===== config.mk =====
export PLATFORM = asap7
export DESIGN_NAME = alu_exec_unit
export DESIGN_NICKNAME = d
export VERILOG_FILES = /design/src/rtl/alu_pkg.sv /design/src/rtl/muldiv_seq.sv /design/src/rtl/alu_exec_unit.sv
export SDC_FILE = /design/constraint.sdc
export NUM_CORES = 1
export LEC_CHECK = 0
export BUFFER_PORTS_ARGS = -buffer_cell BUFx2_ASAP7_75t_R
export CORE_MARGIN = 1
export CORE_UTILIZATION = 45
export CORNER = TC
export CTS_BUF_LIST = BUFx8_ASAP7_75t_R
export DETAILED_ROUTE_END_ITERATION = 12
export PLACE_DENSITY = 0.66
export REMOVE_ABC_BUFFERS = 1
export SLEW_MARGIN = 20
export SYNTH_ARGS = -nofsm -noshare
export SYNTH_HDL_FRONTEND = slang
export SYNTH_HIERARCHICAL = 1
export SYNTH_MINIMUM_KEEP_SIZE = 0
export SYNTH_SLANG_ARGS = --single-unit

===== constraint.sdc =====
# times in ps, capacitances in fF
create_clock -name clk -period 1280 [get_ports clk]
set_input_delay 64 -clock clk [delete_from_list [all_inputs] [get_ports clk]]
set_output_delay 64 -clock clk [all_outputs]
set_load 3 [all_outputs]

===== src/rtl/alu_pkg.sv =====
// Shared encodings for the execute-stage ALU: ALUOp classes, R-type funct codes,
// internal ALU control codes and the multiply/divide sequencer states.
package alu_pkg;

  localparam logic [3:0] ALUOP_ADD   = 4'b0000;
  localparam logic [3:0] ALUOP_SUB   = 4'b0001;
  localparam logic [3:0] ALUOP_RTYPE = 4'b0010;
  localparam logic [3:0] ALUOP_AND   = 4'b0011;
  localparam logic [3:0] ALUOP_OR    = 4'b0100;
  localparam logic [3:0] ALUOP_XOR   = 4'b0101;

  localparam logic [5:0] FN_ADD   = 6'b100000;
  localparam logic [5:0] FN_SUB   = 6'b100010;
  localparam logic [5:0] FN_AND   = 6'b100100;
  localparam logic [5:0] FN_OR    = 6'b100101;
  localparam logic [5:0] FN_XOR   = 6'b100110;
  localparam logic [5:0] FN_NOR   = 6'b100111;
  localparam logic [5:0] FN_SLT   = 6'b101010;
  localparam logic [5:0] FN_SLTU  = 6'b101011;
  localparam logic [5:0] FN_MFHI  = 6'b010000;
  localparam logic [5:0] FN_MFLO  = 6'b010010;
  localparam logic [5:0] FN_MULT  = 6'b011000;
  localparam logic [5:0] FN_MULTU = 6'b011001;
  localparam logic [5:0] FN_DIV   = 6'b011010;
  localparam logic [5:0] FN_DIVU  = 6'b011011;

  // ALU_MULDIV marks an op handed to the sequencer; ALU_ILL marks an undecodable one.
  typedef enum logic [3:0] {
    ALU_AND    = 4'b0000,
    ALU_OR     = 4'b0001,
    ALU_ADD    = 4'b0010,
    ALU_SUB    = 4'b0110,
    ALU_SLT    = 4'b0111,
    ALU_XOR    = 4'b1000,
    ALU_NOR    = 4'b1001,
    ALU_SLTU   = 4'b1010,
    ALU_MFHI   = 4'b1011,
    ALU_MFLO   = 4'b1100,
    ALU_MULDIV = 4'b1101,
    ALU_ILL    = 4'b1111
  } alu_ctl_e;

  typedef enum logic [1:0] {
    ST_IDLE = 2'b00,
    ST_MUL  = 2'b01,
    ST_DIV  = 2'b10,
    ST_FIN  = 2'b11
  } md_state_e;

endpackage


===== src/rtl/muldiv_seq.sv =====
// Iterative shift-add multiplier / restoring divider that owns HI and LO.
// Present only when MULDIV_EN is defined.
`ifdef MULDIV_EN
module muldiv_seq
  import alu_pkg::*;
#(
  parameter int XLEN  = 32,
  parameter int CNT_W = $clog2(XLEN) + 1
) (
  input  logic            clk,
  input  logic            rst_n,
  input  logic            flush_i,
  input  logic            start_i,
  input  logic            dz_i,
  input  logic            div_i,
  input  logic            sgn_i,
  input  logic [XLEN-1:0] a_i,
  input  logic [XLEN-1:0] b_i,
  output logic            idle_o,
  output logic            fin_o,
  output logic [XLEN-1:0] lo_fin_o,
  output logic [XLEN-1:0] hi_o,
  output logic [XLEN-1:0] lo_o
);

  md_state_e         state_q, state_d;
  logic [CNT_W-1:0]  cnt_q, cnt_d;
  logic [2*XLEN-1:0] p_q, p_d, p_neg_s;
  logic [XLEN-1:0]   m_q, m_d, hi_q, hi_d, lo_q, lo_d;
  logic [XLEN-1:0]   hi_fin_s, lo_fin_s, a_mag_s, b_mag_s, q_mag_s, r_mag_s;
  logic [XLEN:0]     mul_sum_s, rem_sh_s, rem_sub_s;
  logic              div_q, div_d, neg_lo_q, neg_lo_d, neg_hi_q, neg_hi_d;

  // p holds {HI-side, LO-side}: product for MUL, {remainder, quotient} for DIV.
  assign a_mag_s  = (sgn_i && a_i[XLEN-1]) ? -a_i : a_i;
  assign b_mag_s  = (sgn_i && b_i[XLEN-1]) ? -b_i : b_i;
  assign q_mag_s  = p_q[XLEN-1:0];
  assign r_mag_s  = p_q[2*XLEN-1:XLEN];
  assign p_neg_s  = -p_q;
  assign lo_fin_o = lo_fin_s;
  assign hi_o     = hi_q;
  assign lo_o     = lo_q;

  // Sign fix-up applied in FIN.
  always_comb begin
    if (div_q) begin
      lo_fin_s = neg_lo_q ? -q_mag_s : q_mag_s;
      hi_fin_s = neg_hi_q ? -r_mag_s : r_mag_s;
    end else if (neg_lo_q) begin
      {hi_fin_s, lo_fin_s} = p_neg_s;
    end else begin
      {hi_fin_s, lo_fin_s} = p_q;
    end
  end

  // State register.
  always_ff @(posedge clk) begin
    if (!rst_n) begin
      state_q <= ST_IDLE;
    end else begin
      state_q <= state_d;
    end
  end

  // Next-state logic; flush returns to IDLE from any busy state.
  always_comb begin
    state_d = state_q;
    case (state_q)
      ST_IDLE: begin
        if (flush_i) begin
          state_d = ST_IDLE;
        end else if (start_i) begin
          state_d = div_i ? ST_DIV : ST_MUL;
        end else begin
          state_d = ST_IDLE;
        end
      end
      ST_MUL, ST_DIV: begin
        if (flush_i) begin
          state_d = ST_IDLE;
        end else if (cnt_q == CNT_W'(XLEN - 1)) begin
          state_d = ST_FIN;
        end else begin
          state_d = state_q;
        end
      end
      ST_FIN:  state_d = ST_IDLE;
      default: state_d = ST_IDLE;
    endcase
  end

  // FSM outputs.
  always_comb begin
    idle_o = (state_q == ST_IDLE);
    fin_o  = (state_q == ST_FIN) && !flush_i;
  end

  // Datapath next state: operand latch, one iteration per cycle, HI/LO writes.
  always_comb begin
    cnt_d     = cnt_q;
    p_d       = p_q;
    m_d       = m_q;
    hi_d      = hi_q;
    lo_d      = lo_q;
    div_d     = div_q;
    neg_lo_d  = neg_lo_q;
    neg_hi_d  = neg_hi_q;
    mul_sum_s = {1'b0, r_mag_s} + (p_q[0] ? {1'b0, m_q} : {(XLEN+1){1'b0}});
    rem_sh_s  = {r_mag_s, q_mag_s[XLEN-1]};
    rem_sub_s = rem_sh_s - {1'b0, m_q};
    case (state_q)
      ST_IDLE: begin
        if (dz_i) begin
          hi_d = a_i;
          lo_d = {XLEN{1'b1}};
        end else if (start_i) begin
          cnt_d    = {CNT_W{1'b0}};
          p_d      = {{XLEN{1'b0}}, a_mag_s};
          m_d      = b_mag_s;
          div_d    = div_i;
          neg_lo_d = sgn_i && (a_i[XLEN-1] ^ b_i[XLEN-1]);
          neg_hi_d = sgn_i && a_i[XLEN-1];
        end else begin
          cnt_d = cnt_q;
        end
      end
      ST_MUL: begin
        p_d   = {mul_sum_s, q_mag_s[XLEN-1:1]};
        cnt_d = cnt_q + {{(CNT_W-1){1'b0}}, 1'b1};
      end
      ST_DIV: begin
        // A clear borrow bit means the shifted remainder covers the divisor.
        if (!rem_sub_s[XLEN]) begin
          p_d = {rem_sub_s[XLEN-1:0], q_mag_s[XLEN-2:0], 1'b1};
        end else begin
          p_d = {rem_sh_s[XLEN-1:0], q_mag_s[XLEN-2:0], 1'b0};
        end
        cnt_d = cnt_q + {{(CNT_W-1){1'b0}}, 1'b1};
      end
      ST_FIN: begin
        if (!flush_i) begin
          hi_d = hi_fin_s;
          lo_d = lo_fin_s;
        end else begin
          hi_d = hi_q;
          lo_d = lo_q;
        end
      end
      default: cnt_d = cnt_q;
    endcase
  end

  // Datapath registers.
  always_ff @(posedge clk) begin
    if (!rst_n) begin
      cnt_q    <= {CNT_W{1'b0}};
      p_q      <= {(2*XLEN){1'b0}};
      m_q      <= {XLEN{1'b0}};
      hi_q     <= {XLEN{1'b0}};
      lo_q     <= {XLEN{1'b0}};
      div_q    <= 1'b0;
      neg_lo_q <= 1'b0;
      neg_hi_q <= 1'b0;
    end else begin
      cnt_q    <= cnt_d;
      p_q      <= p_d;
      m_q      <= m_d;
      hi_q     <= hi_d;
      lo_q     <= lo_d;
      div_q    <= div_d;
      neg_lo_q <= neg_lo_d;
      neg_hi_q <= neg_hi_d;
    end
  end

endmodule
`endif


===== src/rtl/alu_exec_unit.sv =====
// EX-stage unit: ALUOp/funct decode, single-cycle ALU, handshake and output registers.
// Define MULDIV_EN to add mult/multu/div/divu/mfhi/mflo via muldiv_seq.
module alu_exec_unit
  import alu_pkg::*;
#(
  parameter int XLEN  = 32,
  parameter int CNT_W = $clog2(XLEN) + 1
) (
  input  logic            clk,
  input  logic            rst_n,
  input  logic            in_valid,
  output logic            in_ready,
  input  logic [3:0]      alu_op,
  input  logic [5:0]      funct,
  input  logic [XLEN-1:0] src_a,
  input  logic [XLEN-1:0] src_b,
  input  logic            flush,
  output logic            out_valid,
  output logic [XLEN-1:0] result,
  output logic            zero,
  output logic            illegal
);

  alu_ctl_e        ctl_s;
  logic            illegal_s, accept_s, in_ready_s, md_start_s, md_fin_s;
  logic [XLEN-1:0] alu_res_s, md_lo_fin_s;
  logic            out_valid_q, out_valid_d, zero_q, zero_d, illegal_q, illegal_d;
  logic [XLEN-1:0] result_q, result_d;
`ifdef MULDIV_EN
  logic            is_md_s, md_div_s, md_sgn_s, dz_s;
  logic [XLEN-1:0] md_hi_s, md_lo_s;
`endif

  // Decode ALUOp class and R-type funct into an internal control code.
  always_comb begin
    ctl_s = ALU_ILL;
`ifdef MULDIV_EN
    md_div_s = 1'b0;
    md_sgn_s = 1'b0;
`endif
    case (alu_op)
      ALUOP_ADD: ctl_s = ALU_ADD;
      ALUOP_SUB: ctl_s = ALU_SUB;
      ALUOP_AND: ctl_s = ALU_AND;
      ALUOP_OR:  ctl_s = ALU_OR;
      ALUOP_XOR: ctl_s = ALU_XOR;
      ALUOP_RTYPE: begin
        case (funct)
          FN_ADD:  ctl_s = ALU_ADD;
          FN_SUB:  ctl_s = ALU_SUB;
          FN_AND:  ctl_s = ALU_AND;
          FN_OR:   ctl_s = ALU_OR;
          FN_XOR:  ctl_s = ALU_XOR;
          FN_NOR:  ctl_s = ALU_NOR;
          FN_SLT:  ctl_s = ALU_SLT;
          FN_SLTU: ctl_s = ALU_SLTU;
`ifdef MULDIV_EN
          FN_MFHI:  ctl_s = ALU_MFHI;
          FN_MFLO:  ctl_s = ALU_MFLO;
          FN_MULT: begin
            ctl_s    = ALU_MULDIV;
            md_sgn_s = 1'b1;
          end
          FN_MULTU: ctl_s = ALU_MULDIV;
          FN_DIV: begin
            ctl_s    = ALU_MULDIV;
            md_div_s = 1'b1;
            md_sgn_s = 1'b1;
          end
          FN_DIVU: begin
            ctl_s    = ALU_MULDIV;
            md_div_s = 1'b1;
          end
`else
          FN_MFHI, FN_MFLO, FN_MULT, FN_MULTU, FN_DIV, FN_DIVU: ctl_s = ALU_ILL;
`endif
          default: ctl_s = ALU_ILL;
        endcase
      end
      default: ctl_s = ALU_ILL;
    endcase
  end

  assign illegal_s = (ctl_s == ALU_ILL);
  assign accept_s  = in_valid && in_ready_s && !flush;

  // Single-cycle datapath; ALU_MULDIV only completes here as a divide by zero.
  always_comb begin
    case (ctl_s)
      ALU_ADD:    alu_res_s = src_a + src_b;
      ALU_SUB:    alu_res_s = src_a - src_b;
      ALU_AND:    alu_res_s = src_a & src_b;
      ALU_OR:     alu_res_s = src_a | src_b;
      ALU_XOR:    alu_res_s = src_a ^ src_b;
      ALU_NOR:    alu_res_s = ~(src_a | src_b);
      ALU_SLT:    alu_res_s = {{(XLEN-1){1'b0}}, ($signed(src_a) < $signed(src_b))};
      ALU_SLTU:   alu_res_s = {{(XLEN-1){1'b0}}, (src_a < src_b)};
`ifdef MULDIV_EN
      ALU_MFHI:   alu_res_s = md_hi_s;
      ALU_MFLO:   alu_res_s = md_lo_s;
`endif
      ALU_MULDIV: alu_res_s = {XLEN{1'b1}};
      default:    alu_res_s = {XLEN{1'b0}};
    endcase
  end

`ifdef MULDIV_EN
  assign is_md_s    = (ctl_s == ALU_MULDIV);
  assign dz_s       = accept_s && is_md_s && md_div_s && (src_b == {XLEN{1'b0}});
  assign md_start_s = accept_s && is_md_s && !dz_s;

  muldiv_seq #(
    .XLEN  (XLEN),
    .CNT_W (CNT_W)
  ) u_muldiv (
    .clk      (clk),
    .rst_n    (rst_n),
    .flush_i  (flush),
    .start_i  (md_start_s),
    .dz_i     (dz_s),
    .div_i    (md_div_s),
    .sgn_i    (md_sgn_s),
    .a_i      (src_a),
    .b_i      (src_b),
    .idle_o   (in_ready_s),
    .fin_o    (md_fin_s),
    .lo_fin_o (md_lo_fin_s),
    .hi_o     (md_hi_s),
    .lo_o     (md_lo_s)
  );
`else
  assign in_ready_s  = 1'b1;
  assign md_start_s  = 1'b0;
  assign md_fin_s    = 1'b0;
  assign md_lo_fin_s = {XLEN{1'b0}};
`endif

  // Output next state: sequencer completion or a single-cycle accept.
  always_comb begin
    out_valid_d = 1'b0;
    result_d    = result_q;
    zero_d      = zero_q;
    illegal_d   = illegal_q;
    if (md_fin_s) begin
      out_valid_d = 1'b1;
      result_d    = md_lo_fin_s;
      zero_d      = (md_lo_fin_s == {XLEN{1'b0}});
      illegal_d   = 1'b0;
    end else if (accept_s && !md_start_s) begin
      out_valid_d = 1'b1;
      result_d    = alu_res_s;
      zero_d      = (alu_res_s == {XLEN{1'b0}});
      illegal_d   = illegal_s;
    end else begin
      out_valid_d = 1'b0;
    end
  end

  // Output registers.
  always_ff @(posedge clk) begin
    if (!rst_n) begin
      out_valid_q <= 1'b0;
      result_q    <= {XLEN{1'b0}};
      zero_q      <= 1'b0;
      illegal_q   <= 1'b0;
    end else begin
      out_valid_q <= out_valid_d;
      result_q    <= result_d;
      zero_q      <= zero_d;
      illegal_q   <= illegal_d;
    end
  end

  assign in_ready  = in_ready_s;
  assign out_valid = out_valid_q;
  assign result    = result_q;
  assign zero      = zero_q;
  assign illegal   = illegal_q;

endmodule


Word level (Yosys, flattened, before mapping). Memories as Yosys holds them, arrays and structs flattened. Cells that the tools add are included. Widths: inputs -> output; s select.

Bits in registers: 35. Memory bits (read-only): 256. Input port bits: 78. Output and inout bits: 36. Logic and storage cells: 35. Memories: 1.

Memories: (name not given) (depth 64, bits a word 4, read ports 1, clocked after memory_dff 0, write ports 0, RTL line alu_exec_unit.sv:48) `case (funct)`.

Add/sub/neg operators: 2. $lt $le $gt $ge: 2. Eq/ne operators: 14. Muxes and demuxes: 3. Bitwise logic cells: 4. Reduce and logical (&&, ||, !) cells: 5.

Operators with widths (count): $pmux 32 s9 (1); $lt 32x32->1 (2); $add 32x32->32 (1); $and 32x32->32 (1); $logic_not 32->1 (1); $not 32->32 (1); $or 32x32->32 (1); $sub 32x32->32 (1); $xor 32x32->32 (1); $pmux 4 s6 (1); $eq 4x4->1 const B (5); $eq 4x3->1 const B (4); $eq 4x2->1 const B (3); $eq 4x1->1 const B (2); $logic_not 4->1 (2); $logic_and 1x1->1 (1); $logic_not 1->1 (1); $mux 1 (1).

Longest topological paths before layout. Gate-level depths: netlist of run 1.

Word-level depth: 5. Gate-level depth with buffers: 16. Depth with buffers taken out: 15.

Least setup slack after synthesis of run 1. OpenSTA, ideal clock, no wires.

Kind: input to register. From: input port funct[2]. To: register zero_q, in the netlist zero. Setup time: 20.4 ps. Data arrival time: 472.2 ps. Required time: 1259.6 ps. Path slack: 787.4 ps. Stages on the path: 15. Path buffers: 3. Path through: BUFx6f > INVx5 > OA211x2 > AO32x1 > BUFx6f > OA211x2 > BUFx6f > AO32x1 > AO221x1 > NOR2x1 > AND5x1 > AND5x1 > AND4x1 > AND4x1 > AO33x2.

Cells in the longest elaborated chain, start to end: 5. Elaborated cells on any way between the ends: 13. Those cells by class: eq/ne: 8; mux: 2; reduce/logical: 2; memory: 1.

Ends and longest elaborated chain: from (decl) (RTL line alu_exec_unit.sv:14) `input logic [5:0] funct,`; $mem_v2 64x4 (*); $pmux 4 s6 (*) (RTL line alu_exec_unit.sv:41) `case (alu_op)`; $eq 4x4->1, or another cell as far along (RTL line alu_exec_unit.sv:89) `case (ctl_s)`; $pmux 32 s9 (*) (RTL line alu_exec_unit.sv:89); $logic_not 32->1 (*) (RTL line alu_exec_unit.sv:152) `zero_d = (alu_res_s == {XLEN{1'b0}});`; to (signal assigned) (RTL line alu_exec_unit.sv:169) `zero_q <= zero_d;`; to (decl) (RTL line alu_exec_unit.sv:27) `logic out_valid_q, out_valid_d, zero_q, zero_d, illegal_q, illegal_d;`.

Mark *: on every way between the ends. The rest lies on a longest branch, timed or not. A chain may end at the register's enable or synchronous reset.

Worst setup path in the final report of run 1.
From: input port funct[3]. To: register zero_q, in the netlist zero.

The elaborated chain is that of the path after synthesis.

==> flow_summary_export.csv, run 1 <==
group,metric,value,unit
clock_tree,cts.sinks,35,
cells_and_area,fillers,1518,
logic_synthesis,synthesis.area,125,um^2
worst_hold_path,min_path_type,"in -> reg",
sta,fmax,1.71,GHz
cells_and_area,synthToLayoutAreaGrowth,4.54,%
die,die_w,18.7,um
place,placed_cells,1292,
logic_synthesis,synth_area_leaders,"DFFHQNx1, AND2x2, XNOR2x2",
sta,drv_slew,0,
grt,grt_use_total,11.8,%
die,core,274,um^2
grt,grt_max_degree,31,
critical_path,crit_path_end_kind,"flop",
place,placement.io_buffers,112,
route,routed_via_density,8.71,
logic_synthesis,yosysUniqueCellTypes,47,
route,ant_nets,0,
sta,rsz0062_at_grt,"no",
place,dp_hpwl,2840,um
die,num_rows,61,
route,m3_length,1620,um
run_status,status,"finished, final reports clean",
die,num_io_pins,114,
logic_synthesis,ys.flop_type,"DFFHQNx1",
grt,grt_pass1_vias,9560,
sta,timing.final.crit_share,45.6,%
route,wl_per_cell,2.72,um
critical_path,crit_type,"in -> reg",
clock_tree,cts_buffers,5,
cells_and_area,final_cell_mix,"BUFx2, AND2x2, INVx1, AO21x1, NAND2x1",
route,wl_m2,1340,um
clock_tree,htree_num_levels,2,
clock_tree,holdBufCountCts,0,
sta,period_minus_slack,583,ps
route,num_vias,11300,
logic_synthesis,ys.warnings.count,32,
route,dr.pass1.iters,4,
clock_tree,cts_buffer_depth,2,
sta,fin_tns_setup,0,ps
place,gp_congestion,0.625,
cells_and_area,diodes,0,
clock_tree,cts_tree,"built",
die,die-height,18.7,um
sta,slew_headroom,25.2,%
critical_path,arrival,619,ps
sta,worst_pin_slew,239,ps
cells_and_area,layout_commonest_cell,"BUFx2",
cells_and_area,nets,1257,
clock_tree,cts_resized,0,
cells_and_area,finalNonFillerCells,1300,
route,wirelength,3530,um
critical_path,slowest_stage,"NAND2x2",
logic_synthesis,async_flop_share,0,%
cells_and_area,ff_latch_area,10.2,um^2
clock_tree,cts-root-buf,"BUFx8",
route,wl_m4,464,um
critical_path,critical_path_peak_fanout,27,
sta,finalSetupViolCount,0,
logic_synthesis,synth.avg_cell_area,0.109,um^2
route,top_layer,"M6",
grt,overflow,0,
clock_tree,clkTransAtPathRegs,15,ps
critical_path,path_cells,"BUFx2, INVx1, AND2x2, OA211x2, AO32x1, NAND2x2, OA222x2, AND3x1, AND5x1, AND5x1, AND4x1, AND4x1, AO33x2",
critical_path,cp_top_family,"simple AND/OR/NAND/NOR gates",
critical_path,cp.required,1316,ps
logic_synthesis,yosys.area.top_type,"DFFHQNx1",
cells_and_area,multi_input_area,103,um^2
power,peakVddDrop,1.21,mV
clock_tree,clkLatencyLatePin,47,ps
critical_path,crit_buf_inv,2,
grt,grt_pass1_wl,5210,um
logic_synthesis,yosysSeqAreaShare,8.15,%
sta,hold_viol_final,0,
die,dieArea,349,um^2
power,total_leakage_power,0.103,uW
power,power_density,1380,nW/um^2
sta,worst_clock_skew,0,ps
logic_synthesis,syn_inst,1150,
route,drtIter0Drc,319,
route,drc_errors,0,
cells_and_area,drive_gt1_share,45.2,%
critical_path,startpoint_type,"primary input",
run,maxCapViolCount,0,
critical_path,slowest_delay,94,ps
clock_tree,cts_setup_buffers,0,
logic_synthesis,ys_ff_latch,35,
logic_synthesis,yosysTopAreaCellShare,8.15,%
die,start_util,45.7,%
-- synthesized netlist by cell type (all sizes together) (5+ instances only) --
master / number
AND2: 111
INV: 107
AO21: 95
BUF: 93
NAND2: 69
NOR2: 60
MAJ: 59
XNOR2: 59
OA211: 57
AND3: 55
OA21: 41
OR3: 36
DFFHQN: 35
XOR2: 30
AND4: 27
AO32: 27
AO221: 26
OR2: 25
AOI21: 20
AOI211: 16
AOI221: 15
OR4: 14
OAI21: 13
AO22: 9
AND5: 6
AO211: 5
AO31: 5
-- worst paths after layout --
path	end	cells after the start	startpoint	slack (ps)
setup reg to reg	result[23]	3	result[23]	1158
hold reg to reg	result[1]	1	result[1]	59
hold / removal	out_valid	2	in_valid	53
setup / recovery	zero	13	funct[3]	697
-- cell families after synthesis --
| family | synth area share [%] |
|---|---|
| DFF | 8.15 |
| AOI/OAI and AO/OA | 34.4 |
| adders and majority gates | 6.51 |
| other | 0.0349 |
| xor gates and xnor gates | 11.4 |
| and+or+nand+nor | 29.9 |
| buffers and inverters | 9.54 |
-- metrics by stage --
step | setup slack (ps) | util (%) | total power [uW] | area, um^2 | hold slack, ps
floorplan | 749 | - | 127 | 118 | 56.5
global placement | 656 | 47.4 | 154 | 130 | 58.7
detailed placement | 649 | 47.4 | 154 | 130 | 58.5
CTS | 706 | 47.8 | 180 | 131 | 51.7
global route | 688 | 47.8 | 186 | 131 | 53.8
finish | 697 | 47.8 | 181 | 131 | 53.4
-- routing by layer --
metal,up-vias,GRT usage (%)
M7,-,0
M6,0,0
M5,4,2.24
M4,114,2.59
M3,957,22.9
M2,6067,29.5
M1,4184,-
-- state kept, by name (all words and copies together), names as in the netlist --
register / count
illegal: 1
result: 32
out_valid: 1
zero: 1
-- power breakdown --
group	internal [uW]	leakage [uW]	switching, uW	total, uW
registers	34.9	0.00785	0.754	35.7
logic	55.7	0.0939	63.2	119
clock network	14.0	0.00137	11.8	25.8
total	105	0.103	75.8	181
-- final cells by class --
type                    count  area share (%)
clock buffers               5           0.669
clock inverters             3           0.145
well taps                 122            2.72
tie cells                   1          0.0334
inverters                 107            3.63
flip-flops and latches     35            7.80
repair buffers            113            6.31
multi-input cells         914            78.7
-- worst register-to-register path, stage by stage, from the launching register on --
cell	delay (ps)
DFFHQNx1	50
INVx1	11
AO21x1	23
OA211x2	35
(Power assumes the default switching activity.)
==> run 2: changes to the inputs <==
==> constraint.sdc (replaced) <==
# times in ps, capacitances in fF
create_clock -name clk -period 580 [get_ports clk]
set_input_delay 29 -clock clk [delete_from_list [all_inputs] [get_ports clk]]
set_output_delay 29 -clock clk [all_outputs]
set_load 3 [all_outputs]
==> run 2 against run 1 <==
Against the previous run: largest power group unchanged; critical path depth did not move; worst setup slack lost 610 ps; flip-flop and latch count unchanged; first-iteration DRC count shrank 15%; clock skew unchanged; utilization is 0.32 points higher; clock power increased by 130%; via count rose by 1.8%; design area rose by 0.68%; combinational power is 120% higher; largest cell class unchanged.
==> flow_summary_export.csv, run 2 (synthesis gave the netlist of run 1 again) <==
group,metric,value,unit
sta,drv_slew,0,
die,die-height,18.7,um
route,wl_per_cell,2.78,um
clock_tree,cts_buffers,5,
cells_and_area,layout_commonest_cell,"BUFx2",
run_status,status,"finished, final reports clean",
run,maxCapViolCount,0,
sta,period_minus_slack,491,ps
route,ant_nets,0,
sta,fin_ws,89.3,ps
grt,grt_max_degree,31,
clock_tree,cts_resized,0,
cells_and_area,synthToLayoutAreaGrowth,5.25,%
sta,fin_tns_setup,0,ps
grt,use_m2,29.8,%
cells_and_area,final_cell_mix,"BUFx2, AND2x2, INVx1, AO21x1, NAND2x1",
critical_path,slowest_stage,"NAND3x1",
power,peakVddDrop,3.15,mV
critical_path,startpoint_type,"primary input",
critical_path,path_cells,"BUFx2, OR2x2, OA31x2, AO32x1, NAND3x1, NOR2x1, AOI211x1, AND3x1, AND5x1, AND5x1, AND4x1, AND4x1, AO33x2",
worst_hold_path,min_from,"in_valid",
sta,hold_slack,17.1,ps
critical_path,critical_path_peak_fanout,12,
critical_path,cp_top_family,"simple AND/OR/NAND/NOR gates",
place,post_dp_cell_area,131,um^2
clock_tree,cts_tree,"built",
cells_and_area,largest_register_ffs,32,
place,dp_slack,48.3,ps
cells_and_area,design_area,132,um^2
die,start_util,45.7,%
route,drc_errors,0,
sta,slew_headroom,53.3,%
critical_path,r2r_start,"result[28]",
power,power_density,3050,nW/um^2
clock_tree,cts.sinks,35,
critical_path,crit_buf_inv,1,
critical_path,crit_type,"in -> reg",
grt,grt_pass1_wl,5410,um
route,wirelength,3640,um
place,dp_hpwl,2940,um
route,routed_via_density,8.81,
sta,timing.final.crit_share,84.6,%
sta,hold_viol_final,0,
die,die_w,18.7,um
grt,use_m4,2.91,%
critical_path,crit_path_end_kind,"flop",
clock_tree,holdBufCountCts,0,
clock_tree,cts_buffer_depth,2,
worst_hold_path,min_path_type,"in -> reg",
grt,grt_use_total,12.2,%
die,num_rows,61,
sta,worst_pin_slew,150,ps
clock_tree,cts_setup_buffers,0,
sta,finalSetupViolCount,0,
die,core,274,um^2
route,dr.pass1.iters,4,
cells_and_area,diodes,0,
route,drtIter0Drc,270,
critical_path,slowest_delay,76,ps
die,num_io_pins,114,
critical_path,cp.required,615,ps
sta,worst_clock_skew,0,ps
grt,grt_pass1_vias,9937,
place,placement.io_buffers,112,
sta,rsz0062_at_grt,"no",
clock_tree,htree_num_levels,2,
cells_and_area,drive_gt1_share,45.7,%
clock_tree,clkLatencyLatePin,47,ps
die,dieArea,349,um^2
route,num_vias,11500,
clock_tree,clkTransAtPathRegs,16,ps
sta,fmax,2.04,GHz
critical_path,arrival,526,ps
power,total_leakage_power,0.105,uW
cells_and_area,nets,1266,
grt,grt-busiest-layer,"M2",
place,gp_congestion,0.641,
place,placed_cells,1301,
grt,overflow,0,
cells_and_area,finalNonFillerCells,1309,
grt,use_m3,24.0,%
critical_path,crit_start,"funct[3]",
clock_tree,cts-root-buf,"BUFx8",
run 2: power breakdown:
group,switching [uW],total (uW),internal [uW],leakage [uW]
logic,141,264,123,0.0958
registers,1.74,78.8,77.0,0.00785
clock network,27.6,59.2,31.5,0.00145
total,170,402,232,0.105
run 2: through the flow:
stage / utilization, % / power (uW)
after global placement: 47.7 / 341
after global routing: 48.1 / 413
after CTS: 48.1 / 399
after floorplan: - / 281
after detailed placement: 47.7 / 341
final: 48.1 / 402
run 2: layout make-up:
type                       count  area [um^2]
sequential                    35         10.2
multi-input combinational    914          103
fill                        1530          142
timing repair buffer         122         9.10
tap                          122         3.56
tie                            1       0.0437
clock inverter                 3        0.233
inverter                     107         4.75
clock buffer                   5        0.875
run 2: final timing paths:
path | endpoint | slack, ps | depth (start not counted)
setup / recovery | zero | 89 | 13
hold / removal | out_valid | 17 | 2
setup reg to reg | result[28] | 457 | 3
hold reg to reg | result[1] | 59 | 1
run 2: metal layers:
metal | up-vias | wire length [um]
M7 | - | 0
M6 | 0 | 0
M5 | 0 | 122
M4 | 118 | 472
M3 | 960 | 1670
M2 | 6250 | 1370
M1 | 4202 | -
==> run 3: changes to the inputs <==
--- a/config.mk
+++ b/config.mk
@@ -11,7 +11,7 @@
 export CORNER = TC
 export CTS_BUF_LIST = BUFx8_ASAP7_75t_R
 export DETAILED_ROUTE_END_ITERATION = 12
-export PLACE_DENSITY = 0.66
+export PLACE_DENSITY = 0.68
 export REMOVE_ABC_BUFFERS = 1
 export SLEW_MARGIN = 20
 export SYNTH_ARGS = -nofsm -noshare
==> constraint.sdc (replaced) <==
# times in ps, capacitances in fF
create_clock -name clk -period 440 [get_ports clk]
set_input_delay 22 -clock clk [delete_from_list [all_inputs] [get_ports clk]]
set_output_delay 22 -clock clk [all_outputs]
set_load 3 [all_outputs]
==> run 3 against run 2 <==
Against the previous run: clock skew is the same; global-route usage grew 0.36 points; sequential share of layout area fell by 0.99 points; die area stayed put; largest cell class unchanged.
==> flow_summary_export.csv, run 3 (synthesis gave the netlist of run 1 again) <==
group,metric,value,unit
route,m3_length,1800,um
cells_and_area,nets,1475,
cells_and_area,drive_gt1_share,53.8,%
clock_tree,cts-root-buf,"BUFx8",
route,ant_nets,0,
critical_path,cp.required,476,ps
die,die-height,18.7,um
route,wirelength,3730,um
route,routed_via_density,8.11,
power,total_leakage_power,0.133,uW
clock_tree,clkLatencyLatePin,47,ps
critical_path,startpoint_type,"primary input",
run,maxCapViolCount,0,
power,power_density,3850,nW/um^2
cells_and_area,synthToLayoutAreaGrowth,20.7,%
route,dr.pass1.iters,4,
cells_and_area,layout_commonest_cell,"BUFx3",
worst_hold_path,min_path_type,"in -> reg",
sta,slew_headroom,57.9,%
sta,rsz0062_at_grt,"no",
die,start_util,45.7,%
clock_tree,cts_buffers,5,
place,placement.io_buffers,112,
power,p_total,582,uW
sta,hold_slack,10.4,ps
cells_and_area,finalNonFillerCells,1518,
grt,grt_use_total,12.5,%
sta,hold_viol_final,0,
grt,grt_pass1_wl,5590,um
die,die_w,18.7,um
critical_path,crit_type,"in -> reg",
clock_tree,cts.sinks,35,
grt,grt_max_degree,31,
route,wl_m2,1340,um
die,dieArea,349,um^2
sta,finalSetupViolCount,0,
cells_and_area,final_util,55.1,%
cells_and_area,largest_register_ffs,32,
sta,fmax,2.36,GHz
die,num_rows,61,
critical_path,crit_path_end_kind,"flop",
place,post_dp_cell_area,150,um^2
clock_tree,cts_resized,0,
grt,grt_pass1_vias,10800,
sta,timing.final.crit_share,96.3,%
sta,worst_clock_skew,0,ps
clock_tree,cts_tree,"built",
place,gp_congestion,0.662,
clock_tree,cts_buffer_depth,2,
die,num_io_pins,114,
route,drtIter0Drc,325,
power,peakVddDrop,3.49,mV
die,core,274,um^2
sta,period_minus_slack,424,ps
clock_tree,cts_setup_buffers,0,
run_status,status,"finished, final reports clean",
cells_and_area,final_cell_mix,"BUFx3, BUFx2, AND2x2, INVx1, AO21x1",
route,wl_per_cell,2.46,um
route,num_vias,12300,
route,drc_errors,0,
sta,drv_slew,0,
place,placed_cells,1510,
clock_tree,holdBufCountCts,0,
cells_and_area,diodes,0,
clock_tree,clkTransAtPathRegs,15,ps
critical_path,critical_path_peak_fanout,4,
grt,overflow,0,
clock_tree,htree_num_levels,2,
critical_path,arrival,459,ps
cells_and_area,fillers,1557,
place,dp_hpwl,3180,um
route,wl_m4,503,um
sta,worst_pin_slew,135,ps
cells_and_area,design_area,151,um^2
## run 3: worst paths after layout
check	start	end	slack, ps	cells past startpoint
min reg2reg	result[1]	result[1]	59	1
max	src_a[0]	zero	16	16
min	in_valid	out_valid	10	2
max reg2reg	result[28]	result[28]	317	3
## run 3: layout make-up
type / count / area (um^2) / share of cell area [%]
clock buffer: 5 / 0.875 / 0.579
clock inverter: 3 / 0.190 / 0.125
multi-input combinational: 914 / 103 / 68.2
sequential: 35 / 10.2 / 6.76
tie: 1 / 0.0437 / 0.0290
inverter: 107 / 4.75 / 3.15
tap: 122 / 3.56 / 2.36
timing repair buffer: 331 / 28.4 / 18.8
## run 3: power breakdown
part / leakage, uW / internal [uW] / switching, uW
sequential: 0.00785 / 102 / 2.22
combinational: 0.124 / 207 / 196
clock: 0.00137 / 40.7 / 34.6
## run 3: stage by stage
step | worst slack (ps) | setup TNS, ps
2_1_floorplan | -48.9 | -48.9
4_1_cts | 21.6 | 0
3_5_place_dp | -33.9 | -66.9
6_report | 16.4 | 0
5_1_grt | 7.55 | 0
3_3_place_gp | -30.3 | -65.0
## run 3: per-layer routing
layer / track usage (%) / up-vias / part of all wire, %
M1: - / 4620 / -
M2: 30.1 / 6604 / 36
M3: 25.9 / 976 / 48
M4: 2.44 / 103 / 13
M5: 2.09 / 2 / 2.3
M6: 0 / 0 / 0
M7: 0 / - / 0
## run 3: worst max-delay path, stage by stage
cell,delay [ps]
BUFx2,19
INVx1,12
AND2x2,22
FAx1,26
INVx1,16
MAJx2,32
AO211x2,31
NAND2x1,16
AO21x1,34
OA221x2,25
OA211x2,29
AND5x1,39
AND5x1,43
AND4x1,34
AND4x1,30
AO33x2,29
